--- src/rtl/serial_parity_pkg.sv ---
// Shared types and constants for the serial parity receiver.
// SERIAL_PARITY_ODD_EN selects odd (defined) or even (undefined) parity.
package serial_parity_pkg;

  localparam int DATA_W_DEF = 8;

  typedef enum logic [1:0] {
    IDLE   = 2'd0,
    DATA   = 2'd1,
    PARITY = 2'd2,
    STOP   = 2'd3
  } rx_state_t;

`ifdef SERIAL_PARITY_ODD_EN
  localparam logic PAR_EXP = 1'b1;
`else
  localparam logic PAR_EXP = 1'b0;
`endif

  // acc is the XOR of all data bits and the parity bit
  function automatic logic par_bad(input logic acc);
    return acc != PAR_EXP;
  endfunction

endpackage

--- src/rtl/serial_parity_shreg.sv ---
// LSB-first shift register: new bits enter at the MSB and move down.
// Ports: clk, rst (sync), clr, en, din -> q (W bits).
module serial_parity_shreg #(
  parameter int W = 8
) (
  input  logic         clk,
  input  logic         rst,
  input  logic         clr,
  input  logic         en,
  input  logic         din,
  output logic [W-1:0] q
);

  always_ff @(posedge clk) begin
    if (rst || clr) begin
      q <= '0;
    end else if (en) begin
      q <= {din, q[W-1:1]};
    end
  end

endmodule

--- src/rtl/serial_parity_receiver.sv ---
// Serial frame receiver: start, DATA_W bits LSB-first, parity, stop.
// Ports: clk, rst, sin, bit_en in; dout, dvalid, perr, ferr, busy out.
// Parity sense set by SERIAL_PARITY_ODD_EN (see serial_parity_pkg).
module serial_parity_receiver
  import serial_parity_pkg::*;
#(
  parameter int DATA_W = DATA_W_DEF
) (
  input  logic              clk,
  input  logic              rst,
  input  logic              sin,
  input  logic              bit_en,
  output logic [DATA_W-1:0] dout,
  output logic              dvalid,
  output logic              perr,
  output logic              ferr,
  output logic              busy
);

  localparam int CNT_W = $clog2(DATA_W + 1);
  localparam logic [CNT_W-1:0] CNT_LAST =
    CNT_W'(DATA_W - 1);

  rx_state_t         state;
  rx_state_t         state_nx;
  logic [CNT_W-1:0]  cnt;
  logic [CNT_W-1:0]  cnt_nx;
  logic              par;
  logic              par_nx;
  logic [DATA_W-1:0] dout_nx;
  logic              dvalid_nx;
  logic              perr_nx;
  logic              ferr_nx;
  logic              sh_clr;
  logic              sh_en;
  logic [DATA_W-1:0] sh_q;

  serial_parity_shreg #(
    .W (DATA_W)
  ) u_shreg (
    .clk (clk),
    .rst (rst),
    .clr (sh_clr),
    .en  (sh_en),
    .din (sin),
    .q   (sh_q)
  );

  always_ff @(posedge clk) begin
    if (rst) begin
      state  <= IDLE;
      cnt    <= '0;
      par    <= 1'b0;
      dout   <= '0;
      dvalid <= 1'b0;
      perr   <= 1'b0;
      ferr   <= 1'b0;
    end else begin
      state  <= state_nx;
      cnt    <= cnt_nx;
      par    <= par_nx;
      dout   <= dout_nx;
      dvalid <= dvalid_nx;
      perr   <= perr_nx;
      ferr   <= ferr_nx;
    end
  end

  // Everything but dvalid holds while bit_en is low;
  // dvalid always drops after one cycle.
  always_comb begin
    state_nx  = state;
    cnt_nx    = cnt;
    par_nx    = par;
    dout_nx   = dout;
    dvalid_nx = 1'b0;
    perr_nx   = perr;
    ferr_nx   = ferr;
    sh_clr    = 1'b0;
    sh_en     = 1'b0;
    if (bit_en) begin
      unique case (state)
        IDLE: begin
          if (!sin) begin
            state_nx = DATA;
            cnt_nx   = '0;
            par_nx   = 1'b0;
            sh_clr   = 1'b1;
          end
        end
        DATA: begin
          sh_en  = 1'b1;
          par_nx = par ^ sin;
          cnt_nx = cnt + CNT_W'(1);
          if (cnt == CNT_LAST) begin
            state_nx = PARITY;
          end
        end
        PARITY: begin
          par_nx   = par ^ sin;
          state_nx = STOP;
        end
        STOP: begin
          // no start-bit check here; IDLE sees the next 0
          dout_nx   = sh_q;
          dvalid_nx = 1'b1;
          perr_nx   = par_bad(par);
          ferr_nx   = ~sin;
          state_nx  = IDLE;
        end
      endcase
    end
  end

  assign busy = (state != IDLE);

endmodule

--- config.mk ---
export PLATFORM = ihp-sg13g2
export DESIGN_NAME = serial_parity_receiver
export DESIGN_NICKNAME = d
export VERILOG_FILES = /design/src/rtl/serial_parity_pkg.sv /design/src/rtl/serial_parity_shreg.sv /design/src/rtl/serial_parity_receiver.sv
export SDC_FILE = /design/constraint.sdc
export NUM_CORES = 1
export LEC_CHECK = 0
export BUFFER_PORTS_ARGS = -buffer_cell sg13g2_buf_2
export CAP_MARGIN = 10
export CORE_ASPECT_RATIO = 1.1
export CORE_MARGIN = 20
export CORE_UTILIZATION = 38
export DETAILED_ROUTE_END_ITERATION = 8
export SYNTH_ARGS = -nofsm -noshare
export SYNTH_HDL_FRONTEND = slang
export SYNTH_SLANG_ARGS = --single-unit
--- constraint.sdc ---
create_clock -name clk -period 1.5 [get_ports clk]
set_clock_uncertainty 0.2 [all_clocks]
set_input_delay 0.3 -clock clk [delete_from_list [all_inputs] [get_ports clk]]
set_output_delay 0.3 -clock clk [all_outputs]
set_load 0.03 [all_outputs]
### Word-level counts from Yosys, hierarchy flattened

Index checks and enable logic that the tools add are counted.

| word-level totals | value |
|---|---|
| word-level logic and storage cells | 42 |
| output and inout port bits | 12 |
| register bits | 26 |

| operators by class | value |
|---|---|
| bitwise operators | 3 |
| add/subtract/negate cells | 1 |
| equality and inequality tests | 6 |
| reductions and logical operators | 11 |
| multiplexer cells | 13 |

Operators with widths:

| kind | count |
|---|---|
| AND reduction 3 bit | 3 |
| one-hot mux 2 bit (4 select lines) | 1 |
| one-hot mux 4 bit (2 select lines) | 1 |
| 2-to-1 mux 1 bit | 7 |
| nonzero test 2 bit | 3 |
| adder 4 x 1 -> 4 bit, second input constant | 1 |
| equality test 2 bit, second input constant | 2 |
| equality test 4 x 3 -> 1 bit, second input constant | 1 |
| 2-to-1 mux 2 bit | 2 |
| 2-to-1 mux 4 bit | 1 |
| != test 2 bit, second input constant | 2 |
| OR reduction 2 bit | 2 |
| equality test 2 x 1 -> 1 bit, second input constant | 1 |
| zero test 2 bit | 1 |
| inverter 1 bit | 2 |
| one-hot mux 1 bit (2 select lines) | 1 |
| AND reduction 2 bit | 1 |
| logical OR 1 bit | 1 |
| bitwise XOR 1 bit | 1 |

### Logic depth before layout (Yosys ltp)

Gate-level depths: netlist of the first run.

| depth | value |
|---|---|
| depth after elaboration | 4 |
| depth in mapped cells | 5 |
| depth with buffers taken out | 3 |

### By module

A second synthesis of the first run with hierarchy kept.

| second synthesis, totals | value |
|---|---|
| cell total of the unflattened synthesis | 138 |
| area, all modules | 2,360.5 sq um |

By module, submodules not included:

| module | instances | area an instance (sq um) | cells each | sequential area each (sq um) |
|---|---|---|---|---|
| serial_parity_receiver | 1 | 1,658.4 | 102 | 881.8 |
| serial_parity_shreg | 1 | 702.2 | 36 | 391.9 |

### Least setup slack after synthesis of the first run

OpenSTA, ideal clock, no wires.

| timing path | value |
|---|---|
| kind | in2reg |
| start point | input bit_en |
| end point | register cnt[3] |
| required time | 1,181 ps |
| library setup time | 119 ps |
| stages on the path | 4 |
| arrival time | 753 ps |
| setup slack | 428 ps |
| buffers on the path | 1 |
| cells stage by stage | nand3b_1 > buf_4 > or4_1 > nand3_1 |

| on the way | value |
|---|---|
| cells in the longest elaborated chain, start to end | 1 |

RTL lines:

| what | RTL line | RTL |
|---|---|---|
| start, declared | serial_parity_receiver.sv:12 | `input logic bit_en,` |
| AND reduction 3 bit (no source line) | - |  |
| end signal, assigned | serial_parity_receiver.sv:60 | `cnt <= cnt_nx;` |
| end, declared | serial_parity_receiver.sv:26 | `logic [CNT_W-1:0] cnt;` |

Every way passes these cells.
A chain may end at the register's enable or synchronous reset.

### Worst setup path after layout of the first run

| timing path | value |
|---|---|
| start point | register state[1] |
| end point | output busy |

| on the way | value |
|---|---|
| cells in the longest elaborated chain, start to end | 1 |

RTL lines:

| what | RTL line | RTL |
|---|---|---|
| start, declared | serial_parity_receiver.sv:24 | `rx_state_t state;` |
| start signal, assigned | serial_parity_receiver.sv:59 | `state <= state_nx;` |
| nonzero test 2 bit | serial_parity_receiver.sv:115 | `assign busy = (state != IDLE);` |
| end, declared | serial_parity_receiver.sv:17 | `output logic busy` |

Every way passes these cells.

==> results.sh, run 1 <==
export IMPL_status="completed"
export IMPL_synthesis_area_sq_um=2283
export IMPL_cts_resized=0
export IMPL_stdcell_count=180
export IMPL_peakVddDrop_uv=2559
export IMPL_regToRegSetupSlack_ps=280
export IMPL_initial_core_util=0.4111
export IMPL_critPathLaunch="state[1]"
export IMPL_worst_pin_slew_ps=243.4
export IMPL_cts_root_buf="buf_4"
export IMPL_p_int_mw=1.086
export IMPL_hold_class="register to register"
export IMPL_pwr_share_clk=0.216
export IMPL_reg2reg_depth=4
export IMPL_power_density_nw_per_um2=475.3
export IMPL_cts_tree="done"
export IMPL_synth_seq_cells=26
export IMPL_fin_util=0.4817
export IMPL_relSlewSlack=0.9029
export IMPL_yosys_area_top_type="dfrbpq_1"
export IMPL_crit_arrival_ps=900
export IMPL_layout_drive_gt1_share=0.1167
export IMPL_hold_start="dout[2]"
export IMPL_die_w_um=113.9
export IMPL_synth_yosys_warnings=1
export IMPL_numCtsBuffers=5
export IMPL_avgSynthCellArea_sq_um=17.56
export IMPL_clock_path_buffers=2
export IMPL_drt_first_pass_iters=4
export IMPL_synth_top_area_frac=0.5580
export IMPL_r2r_start="state[1]"
export IMPL_avgViaCountPerCell=5.300
export IMPL_end_kind="output pin"
export IMPL_synthDistinctLibCells=27
export IMPL_comb_power_share=0.042
export IMPL_synthTopCellsByArea="dfrbpq_1 (56%), a21oi_1 (6.8%), nand2_1 (6.7%), mux2_1 (6.4%), and2_1 (4.0%)"
export IMPL_max_freq_ghz=0.7156
export IMPL_required_ps=1000
export IMPL_dpl_cell_count=173
export IMPL_setup_viol=0
export IMPL_cap_violations=0
export IMPL_port_buffers=15
export IMPL_cts_hold_buffers=0
export IMPL_overflow=0
export IMPL_start_kind="register"
export IMPL_postRouteAntennaNets=0
export IMPL_fp_dieArea_sq_um=13810
export IMPL_critPathKind="register to output pin"
export IMPL_gr_usage_all_layers=0.03798
export IMPL_period_minus_slack_ps=1397
export IMPL_r2r_end="cnt[1]"
export IMPL_well_tap_count=0
export IMPL_drtIter0Drc=40
export IMPL_nets=184
export IMPL_holdPathStages=2
export IMPL_grt_pass1_vias=979
export IMPL_wire_per_inst_um=19.17
export IMPL_hold_violations=0
export IMPL_place_congestion=0.4637
export IMPL_die_height_um=121.3
export IMPL_rows=20
export IMPL_p_leak_nw=181.8
export IMPL_cts_sinks=26
export IMPL_synth_common_cells="dfrbpq_1 (26), nand2_1 (21), a21oi_1 (17)"
export IMPL_rsz0062_at_grt="no"
export IMPL_antenna_found_initial=0
export IMPL_worstPathMaxFanout=5
export IMPL_grt_max_degree=9
export IMPL_clk_pin_slew_worst_paths_ps=50
export IMPL_drv_fanout=0
export IMPL_swShare=0.1453
export IMPL_synth_cells=130
export IMPL_maxSlewViolCount=0
export IMPL_tns_ps=0
export IMPL_syn_to_final_growth_pct=17.17
export IMPL_switchingPower_mw=0.1847
export IMPL_yosysMostFrequentCell="dfrbpq_1"
export IMPL_min_period_over_period=0.9316
export IMPL_num_io_pins=16
export IMPL_drc=0
export IMPL_h_tree_depth=2
export IMPL_ys_flop_type="dfrbpq_1"
export IMPL_dpl_hpwl_um=2706
export IMPL_vias=954
export IMPL_core_area_sq_um=5552
export IMPL_cts_setup_buffers=0
export IMPL_insertion_delay_ps=200
export IMPL_grt_pass1_wl_um=5637
export IMPL_antenna_cells=0
export IMPL_ys_seq_area_frac=0.5580
export IMPL_pwr_share_seq=0.743
export IMPL_drt_total_wl_um=3451
export IMPL_min_to="dout[2]"
-- worst max path at each step --
stage	to	slack [ps]	cells past startpoint
3_5_place_dp	cnt[1]	160	5
5_1_grt	busy	20	4
6_report	busy	100	4
4_1_cts	busy	90	4
2_1_floorplan	cnt[3]	430	4
3_3_place_gp	u_shreg.q[6]	190	5
-- state kept, by name, summed over array words and instances, names as in the netlist --
register	flops
cnt	4
dout	8
dvalid	1
ferr	1
par	1
perr	1
state	2
u_shreg.q	8
-- layer usage --
layer   track usage  up-vias  wire, um
Metal5            0        -         0
Metal4            0        0        51
Metal3      0.05908       17      1557
Metal2      0.09756      403      1842
Metal1            -      534         -
-- layout by cell type, fill, tap and decap left out, types with 4 or more instances in the layout --
| cell | count |
|---|---|
| nand2b_1 | 4 |
| buf_4 | 5 |
| inv_1 | 9 |
| mux2_1 | 8 |
| nor2b_1 | 5 |
| nand3_1 | 5 |
| buf_2 | 16 |
| o21ai_1 | 5 |
| and2_1 | 10 |
| nand2_1 | 21 |
| a21oi_1 | 17 |
| tiehi | 26 |
| dfrbpq_1 | 26 |
| buf_1 | 9 |
-- area by class of cell --
class                   count  area [sq um]
tie cells                  26         188.7
clock inverters             2         10.89
inverters                   7         38.10
flip-flops and latches     26          1274
clock buffers               5         72.58
repair buffers             25         210.5
fillers                   365          2878
multi-input cells          89         880.0
-- critical path: stages, from the launching register on --
cell and delay, ps:
dfrbpq_1 210, buf_1 130, nor2_1 180, inv_1 60
buf_2 120
-- power by group through the flow --
stage                     combinational [mW]  clock (mW)  sequential [mW]
after floorplan                       0.0387           0            0.956
after global placement                0.0505           0            0.957
after detailed placement              0.0520           0            0.957
after CTS                             0.0521       0.289            0.943
after global routing                  0.0592       0.317            0.942
final                                 0.0528       0.274            0.944
-- kinds of logic after synthesis --
group,synth area share
buffers and inverters,0.05326
multiplexers,0.06359
XOR/XNOR,0.006359
flip-flops,0.5580
AO/OA/AOI/OAI,0.09380
AND/OR/NAND/NOR,0.2218
other,0.003180
-- through the flow --
stage	setup slack [ps]	power, mW	area (sq um)	hold slack [ps]
global placement	186.8	1.007	2591	87.71
global route	18.27	1.319	2674	120.7
CTS	94.55	1.284	2674	103.6
finish	102.6	1.271	2674	102.6
floorplan	428.1	0.9944	2464	73.33
detailed placement	162.0	1.009	2591	89.61
(Power assumes the default switching activity.)
==> inputs of run 2 (changes only) <==
--- a/config.mk
+++ b/config.mk
@@ -5,12 +5,12 @@
 export SDC_FILE = /design/constraint.sdc
 export NUM_CORES = 1
 export LEC_CHECK = 0
-export BUFFER_PORTS_ARGS = -buffer_cell sg13g2_buf_2
 export CAP_MARGIN = 10
 export CORE_ASPECT_RATIO = 1.1
 export CORE_MARGIN = 20
 export CORE_UTILIZATION = 38
 export DETAILED_ROUTE_END_ITERATION = 8
+export DONT_BUFFER_PORTS = 1
 export SYNTH_ARGS = -nofsm -noshare
 export SYNTH_HDL_FRONTEND = slang
 export SYNTH_SLANG_ARGS = --single-unit
==> run 2 against run 1 <==
- clock-buffer cell count is the same
- worst hold slack got worse by 84 ps
- power decreased by 0.58%
- cell count fell by 9.4%
- global-route usage decreased by 0.099 points
- routed wire length decreased by 4.0%
- clock power hardly changed
- critical endpoint unchanged
- highest routed layer unchanged
==> results.sh, run 2 (same netlist as run 1, synthesis figures left out) <==
export IMPL_grt_pass1_vias=923
export IMPL_status="completed"
export IMPL_max_freq_ghz=0.7424
export IMPL_vias=869
export IMPL_hold_class="input port to register"
export IMPL_p_leak_nw=194.8
export IMPL_port_buffers=0
export IMPL_drc=0
export IMPL_insertion_delay_ps=200
export IMPL_initial_core_util=0.4111
export IMPL_drv_fanout=0
export IMPL_antenna_cells=0
export IMPL_tns_ps=0
export IMPL_core_area_sq_um=5552
export IMPL_drt_total_wl_um=3314
export IMPL_drt_first_pass_iters=4
export IMPL_cts_tree="done"
export IMPL_min_period_over_period=0.8980
export IMPL_cpMaxStageDelayCell="dfrbpq_1"
export IMPL_end_kind="output pin"
export IMPL_final_cell_area_sq_um=2537
export IMPL_gr_usage_all_layers=0.03699
export IMPL_hold_violations=0
export IMPL_rsz0062_at_grt="no"
export IMPL_peakVddDrop_uv=2439
export IMPL_drtIter0Drc=23
export IMPL_h_tree_depth=2
export IMPL_dpl_hpwl_um=2518
export IMPL_numCtsBuffers=5
export IMPL_layout_drive_gt1_share=0.04294
export IMPL_well_tap_count=0
export IMPL_num_fill_cells=343
export IMPL_overflow=0
export IMPL_clk_pin_slew_worst_paths_ps=50
export IMPL_setup_viol=0
export IMPL_wire_per_inst_um=20.33
export IMPL_critPathKind="register to output pin"
export IMPL_cpLargestDelayFamily="buffers and inverters"
export IMPL_path_buf_inv=2
export IMPL_relSlewSlack=0.9091
export IMPL_mostFrequentLayoutCells="dfrbpq_1 (26), tiehi (26), nand2_1 (21)"
export IMPL_place_ws_ps=269.2
export IMPL_critPathMaxStageDelay_ps=230
export IMPL_antenna_found_initial=0
export IMPL_cts_root_buf="buf_4"
export IMPL_required_ps=1000
export IMPL_maxSlewViolCount=0
export IMPL_placed_area_sq_um=2419
export IMPL_die_height_um=121.3
export IMPL_clock_path_buffers=2
export IMPL_fin_ws_ps=152.9
export IMPL_power_density_nw_per_um2=498.2
export IMPL_die_w_um=113.9
export IMPL_postRouteAntennaNets=0
export IMPL_reg_top3="dout: 8 flops, u_shreg.q: 8 flops, cnt: 4 flops"
export IMPL_syn_to_final_growth_pct=11.13
export IMPL_place_congestion=0.4767
export IMPL_crit_arrival_ps=850
export IMPL_period_minus_slack_ps=1347
export IMPL_num_io_pins=16
export IMPL_avgViaCountPerCell=5.331
export IMPL_cts_sinks=26
export IMPL_cp_cell_sequence="buf_1 -> nor2_2 -> inv_1"
export IMPL_grt_max_degree=15
export IMPL_cap_violations=0
export IMPL_grt_pass1_wl_um=5436
export IMPL_worst_pin_slew_ps=227.9
export IMPL_fp_dieArea_sq_um=13810
export IMPL_start_kind="register"
export IMPL_worstPathMaxFanout=6
export IMPL_hold_slack_ps=18.82
export IMPL_nets=167
export IMPL_rows=20
## run 2: cell types whose count changed in the layout (fill, tap and decap cells not counted)
cell and delta:
nor2_2 +1, nor2_1 -1, dlygate4sd3_1 +1, buf_2 -15, buf_1 -3
## run 2: timing repair
action / 4_1_cts / 5_1_grt
endpoints found under the hold margin: 14 / 0
resized for setup: 0 / 1
hold buffers: 1 / 0
setup endpoints to repair: 0 / 1
setup buffers: 0 / 0
## run 2: metal layers
layer   routed length, um  track usage  up-vias
Metal1                  -            -      498
Metal2               1810      0.09721      365
Metal3               1483      0.05587        6
Metal4                 19            0        0
Metal5                  0            0        -
## run 2: worst register-to-register path: stages, from the launching register on
cell and delay (ps):
dfrbpq_1 220, buf_1 130, nand2b_1 180, nor3_1 200, mux2_1 200
## run 2: area by class of cell
| class | instances | area [sq um] | share of cell area |
|---|---|---|---|
| flip-flops and latches | 26 | 1274 | 0.5021 |
| inverters | 7 | 38.10 | 0.01502 |
| clock inverters | 2 | 10.89 | 0.004292 |
| repair buffers | 8 | 68.95 | 0.02718 |
| multi-input cells | 89 | 883.6 | 0.3484 |
| clock buffers | 5 | 72.58 | 0.02861 |
| tie cells | 26 | 188.7 | 0.07439 |
## run 2: through the flow
stage | power, mW | instances | utilization
after detailed placement | 0.9948 | 153 | 0.4356
after global placement | 0.9938 | 153 | 0.4356
after global routing | 1.309 | 163 | 0.4569
final | 1.264 | 163 | 0.4569
after floorplan | 0.9944 | 155 | -
after CTS | 1.274 | 161 | 0.4536
## run 2: where the power goes
part,internal (mW),switching [mW]
Combinational,0.0157,0.0287
Sequential,0.941,0.00337
Clock,0.127,0.148
## run 2: path summary, 6_finish.rpt
kind | to | from | slack [ps] | cells past startpoint
worst max-delay path | busy | state[0] | 150 | 3
worst max register to register | cnt[1] | state[1] | 260 | 4
worst min-delay path | cnt[0] | rst | 20 | 2
worst min register to register | dout[0] | u_shreg.q[0] | 110 | 2
==> inputs of run 3 (changes only) <==
--- a/config.mk
+++ b/config.mk
@@ -6,11 +6,11 @@
 export NUM_CORES = 1
 export LEC_CHECK = 0
 export CAP_MARGIN = 10
-export CORE_ASPECT_RATIO = 1.1
 export CORE_MARGIN = 20
-export CORE_UTILIZATION = 38
+export CORE_UTILIZATION = 55
 export DETAILED_ROUTE_END_ITERATION = 8
 export DONT_BUFFER_PORTS = 1
+export PLACE_DENSITY = 0.74
 export SYNTH_ARGS = -nofsm -noshare
 export SYNTH_HDL_FRONTEND = slang
 export SYNTH_SLANG_ARGS = --single-unit
==> run 3 against run 2 <==
- clock-buffer cell count is the same
- cell count grew 0.61%
- fmax shrank 1.7%
- setup slack lost 23 ps
- routed wire length grew 0.94%
- power shrank 5.6%
- non-clock buffer count grew 1
- worst hold slack gained 11 ps
- global-route usage grew 0.92 points
- via count grew 3.9%
- critical endpoint unchanged
- largest cell class unchanged
==> results.sh, run 3 (same netlist as run 1, synthesis figures left out) <==
export IMPL_tns_ps=0
export IMPL_mostFrequentLayoutCells="dfrbpq_1 (26), tiehi (26), nand2_1 (21)"
export IMPL_maxSlewViolCount=0
export IMPL_power_density_nw_per_um2=473.3
export IMPL_start_kind="register"
export IMPL_numCtsBuffers=5
export IMPL_grt_max_degree=15
export IMPL_period_minus_slack_ps=1371
export IMPL_min_period_over_period=0.9137
export IMPL_dpl_hpwl_um=2527
export IMPL_port_buffers=0
export IMPL_insertion_delay_ps=200
export IMPL_layout_drive_gt1_share=0.03049
export IMPL_postRouteAntennaNets=0
export IMPL_antenna_cells=0
export IMPL_placed_area_sq_um=2417
export IMPL_antenna_found_initial=0
export IMPL_cts_tree="done"
export IMPL_grtUsagemetal2=0.1245
export IMPL_globalRoute_busiestLayer="Metal2"
export IMPL_drt_total_wl_um=3345
export IMPL_rsz0062_at_grt="no"
export IMPL_place_congestion=0.4704
export IMPL_reg_top3="dout: 8 flops, u_shreg.q: 8 flops, cnt: 4 flops"
export IMPL_die_w_um=104.4
export IMPL_grt_pass1_vias=924
export IMPL_max_freq_ghz=0.7296
export IMPL_nets=168
export IMPL_gr_usage_all_layers=0.04621
export IMPL_clock_path_buffers=2
export IMPL_p_leak_nw=91.02
export IMPL_final_cell_area_sq_um=2520
export IMPL_worst_pin_slew_ps=229.5
export IMPL_drtIter0Drc=35
export IMPL_use_metal3=0.06798
export IMPL_cap_violations=0
export IMPL_setup_viol=0
export IMPL_worstPathMaxFanout=7
export IMPL_grtUsagemetal4=0
export IMPL_overflow=0
export IMPL_end_kind="output pin"
export IMPL_hold_class="input port to register"
export IMPL_status="completed"
export IMPL_vias=903
export IMPL_h_tree_depth=2
export IMPL_initial_core_util=0.5912
export IMPL_cts_setup_buffers=0
export IMPL_rows=16
export IMPL_crit_arrival_ps=870
export IMPL_clk_pin_slew_worst_paths_ps=70
export IMPL_cts_root_buf="buf_2"
export IMPL_drv_fanout=0
export IMPL_syn_to_final_growth_pct=10.41
export IMPL_fin_total_pwr_mw=1.193
export IMPL_hold_violations=0
export IMPL_relSlewSlack=0.9085
export IMPL_core_area_sq_um=3861
export IMPL_required_ps=1000
export IMPL_drc=0
export IMPL_drt_first_pass_iters=3
export IMPL_cts_sinks=26
export IMPL_die_height_um=104.4
export IMPL_num_io_pins=16
export IMPL_fp_dieArea_sq_um=10900
export IMPL_avgViaCountPerCell=5.506
export IMPL_grt_pass1_wl_um=5500
export IMPL_wire_per_inst_um=20.40
export IMPL_critPathKind="register to output pin"
export IMPL_peakVddDrop_uv=2592
export IMPL_well_tap_count=0
## run 3: cell count changes in the layout (fill, tap and decap cells not counted), sizes merged
cell,previous run,this run
dlygate4sd3,1,2
## run 3: metrics by stage
step / util / hold slack, ps / worst slack (ps) / std cells
floorplan: - / 73.33 / 428.1 / 155
global placement: 0.6259 / 84.07 / 290.9 / 153
detailed placement: 0.6259 / 97.57 / 277.0 / 153
CTS: 0.6447 / 10.16 / 111.4 / 161
global route: 0.6527 / 15.12 / 35.45 / 164
finish: 0.6527 / 29.68 / 129.4 / 164
## run 3: path summary, 6_finish.rpt
kind | startpoint | to | slack (ps) | cells past startpoint
min reg2reg | u_shreg.q[7] | u_shreg.q[7] | 130 | 2
max | state[0] | busy | 130 | 2
max reg2reg | state[1] | cnt[1] | 250 | 4
min | bit_en | state[0] | 30 | 2
## run 3: critical path, stage by stage (launching register included)
cell and delay, ps:
dfrbpq_1 250, nor2_1 220, inv_1 200
## run 3: power breakdown
part           switching, mW  internal, mW
Combinational         0.0296        0.0167
Clock                  0.138        0.0712
Sequential           0.00384         0.934
Total                  0.171          1.02
## run 3: area by class of cell
| cell class | count | area [sq um] |
|---|---|---|
| Multi-Input combinational cell | 89 | 880.0 |
| Fill cell | 199 | 1341 |
| Clock buffer | 5 | 45.36 |
| Sequential cell | 26 | 1274 |
| Tie cell | 26 | 188.7 |
| Inverter | 7 | 38.10 |
| Clock inverter | 2 | 10.89 |
| Timing Repair Buffer | 9 | 83.46 |
## run 3: repair_timing
| item | CTS | global route |
|---|---|---|
| endpoints found under the setup margin | 0 | 0 |
| hold buffers | 1 | 1 |
| gates resized for setup | 0 | 0 |
| hold endpoints to repair | 14 | 1 |
## run 3: per-layer routing
layer	vias to the layer above	wire (um)
Metal1	494	-
Metal2	402	1945
Metal3	7	1375
Metal5	-	0
Metal4	0	24
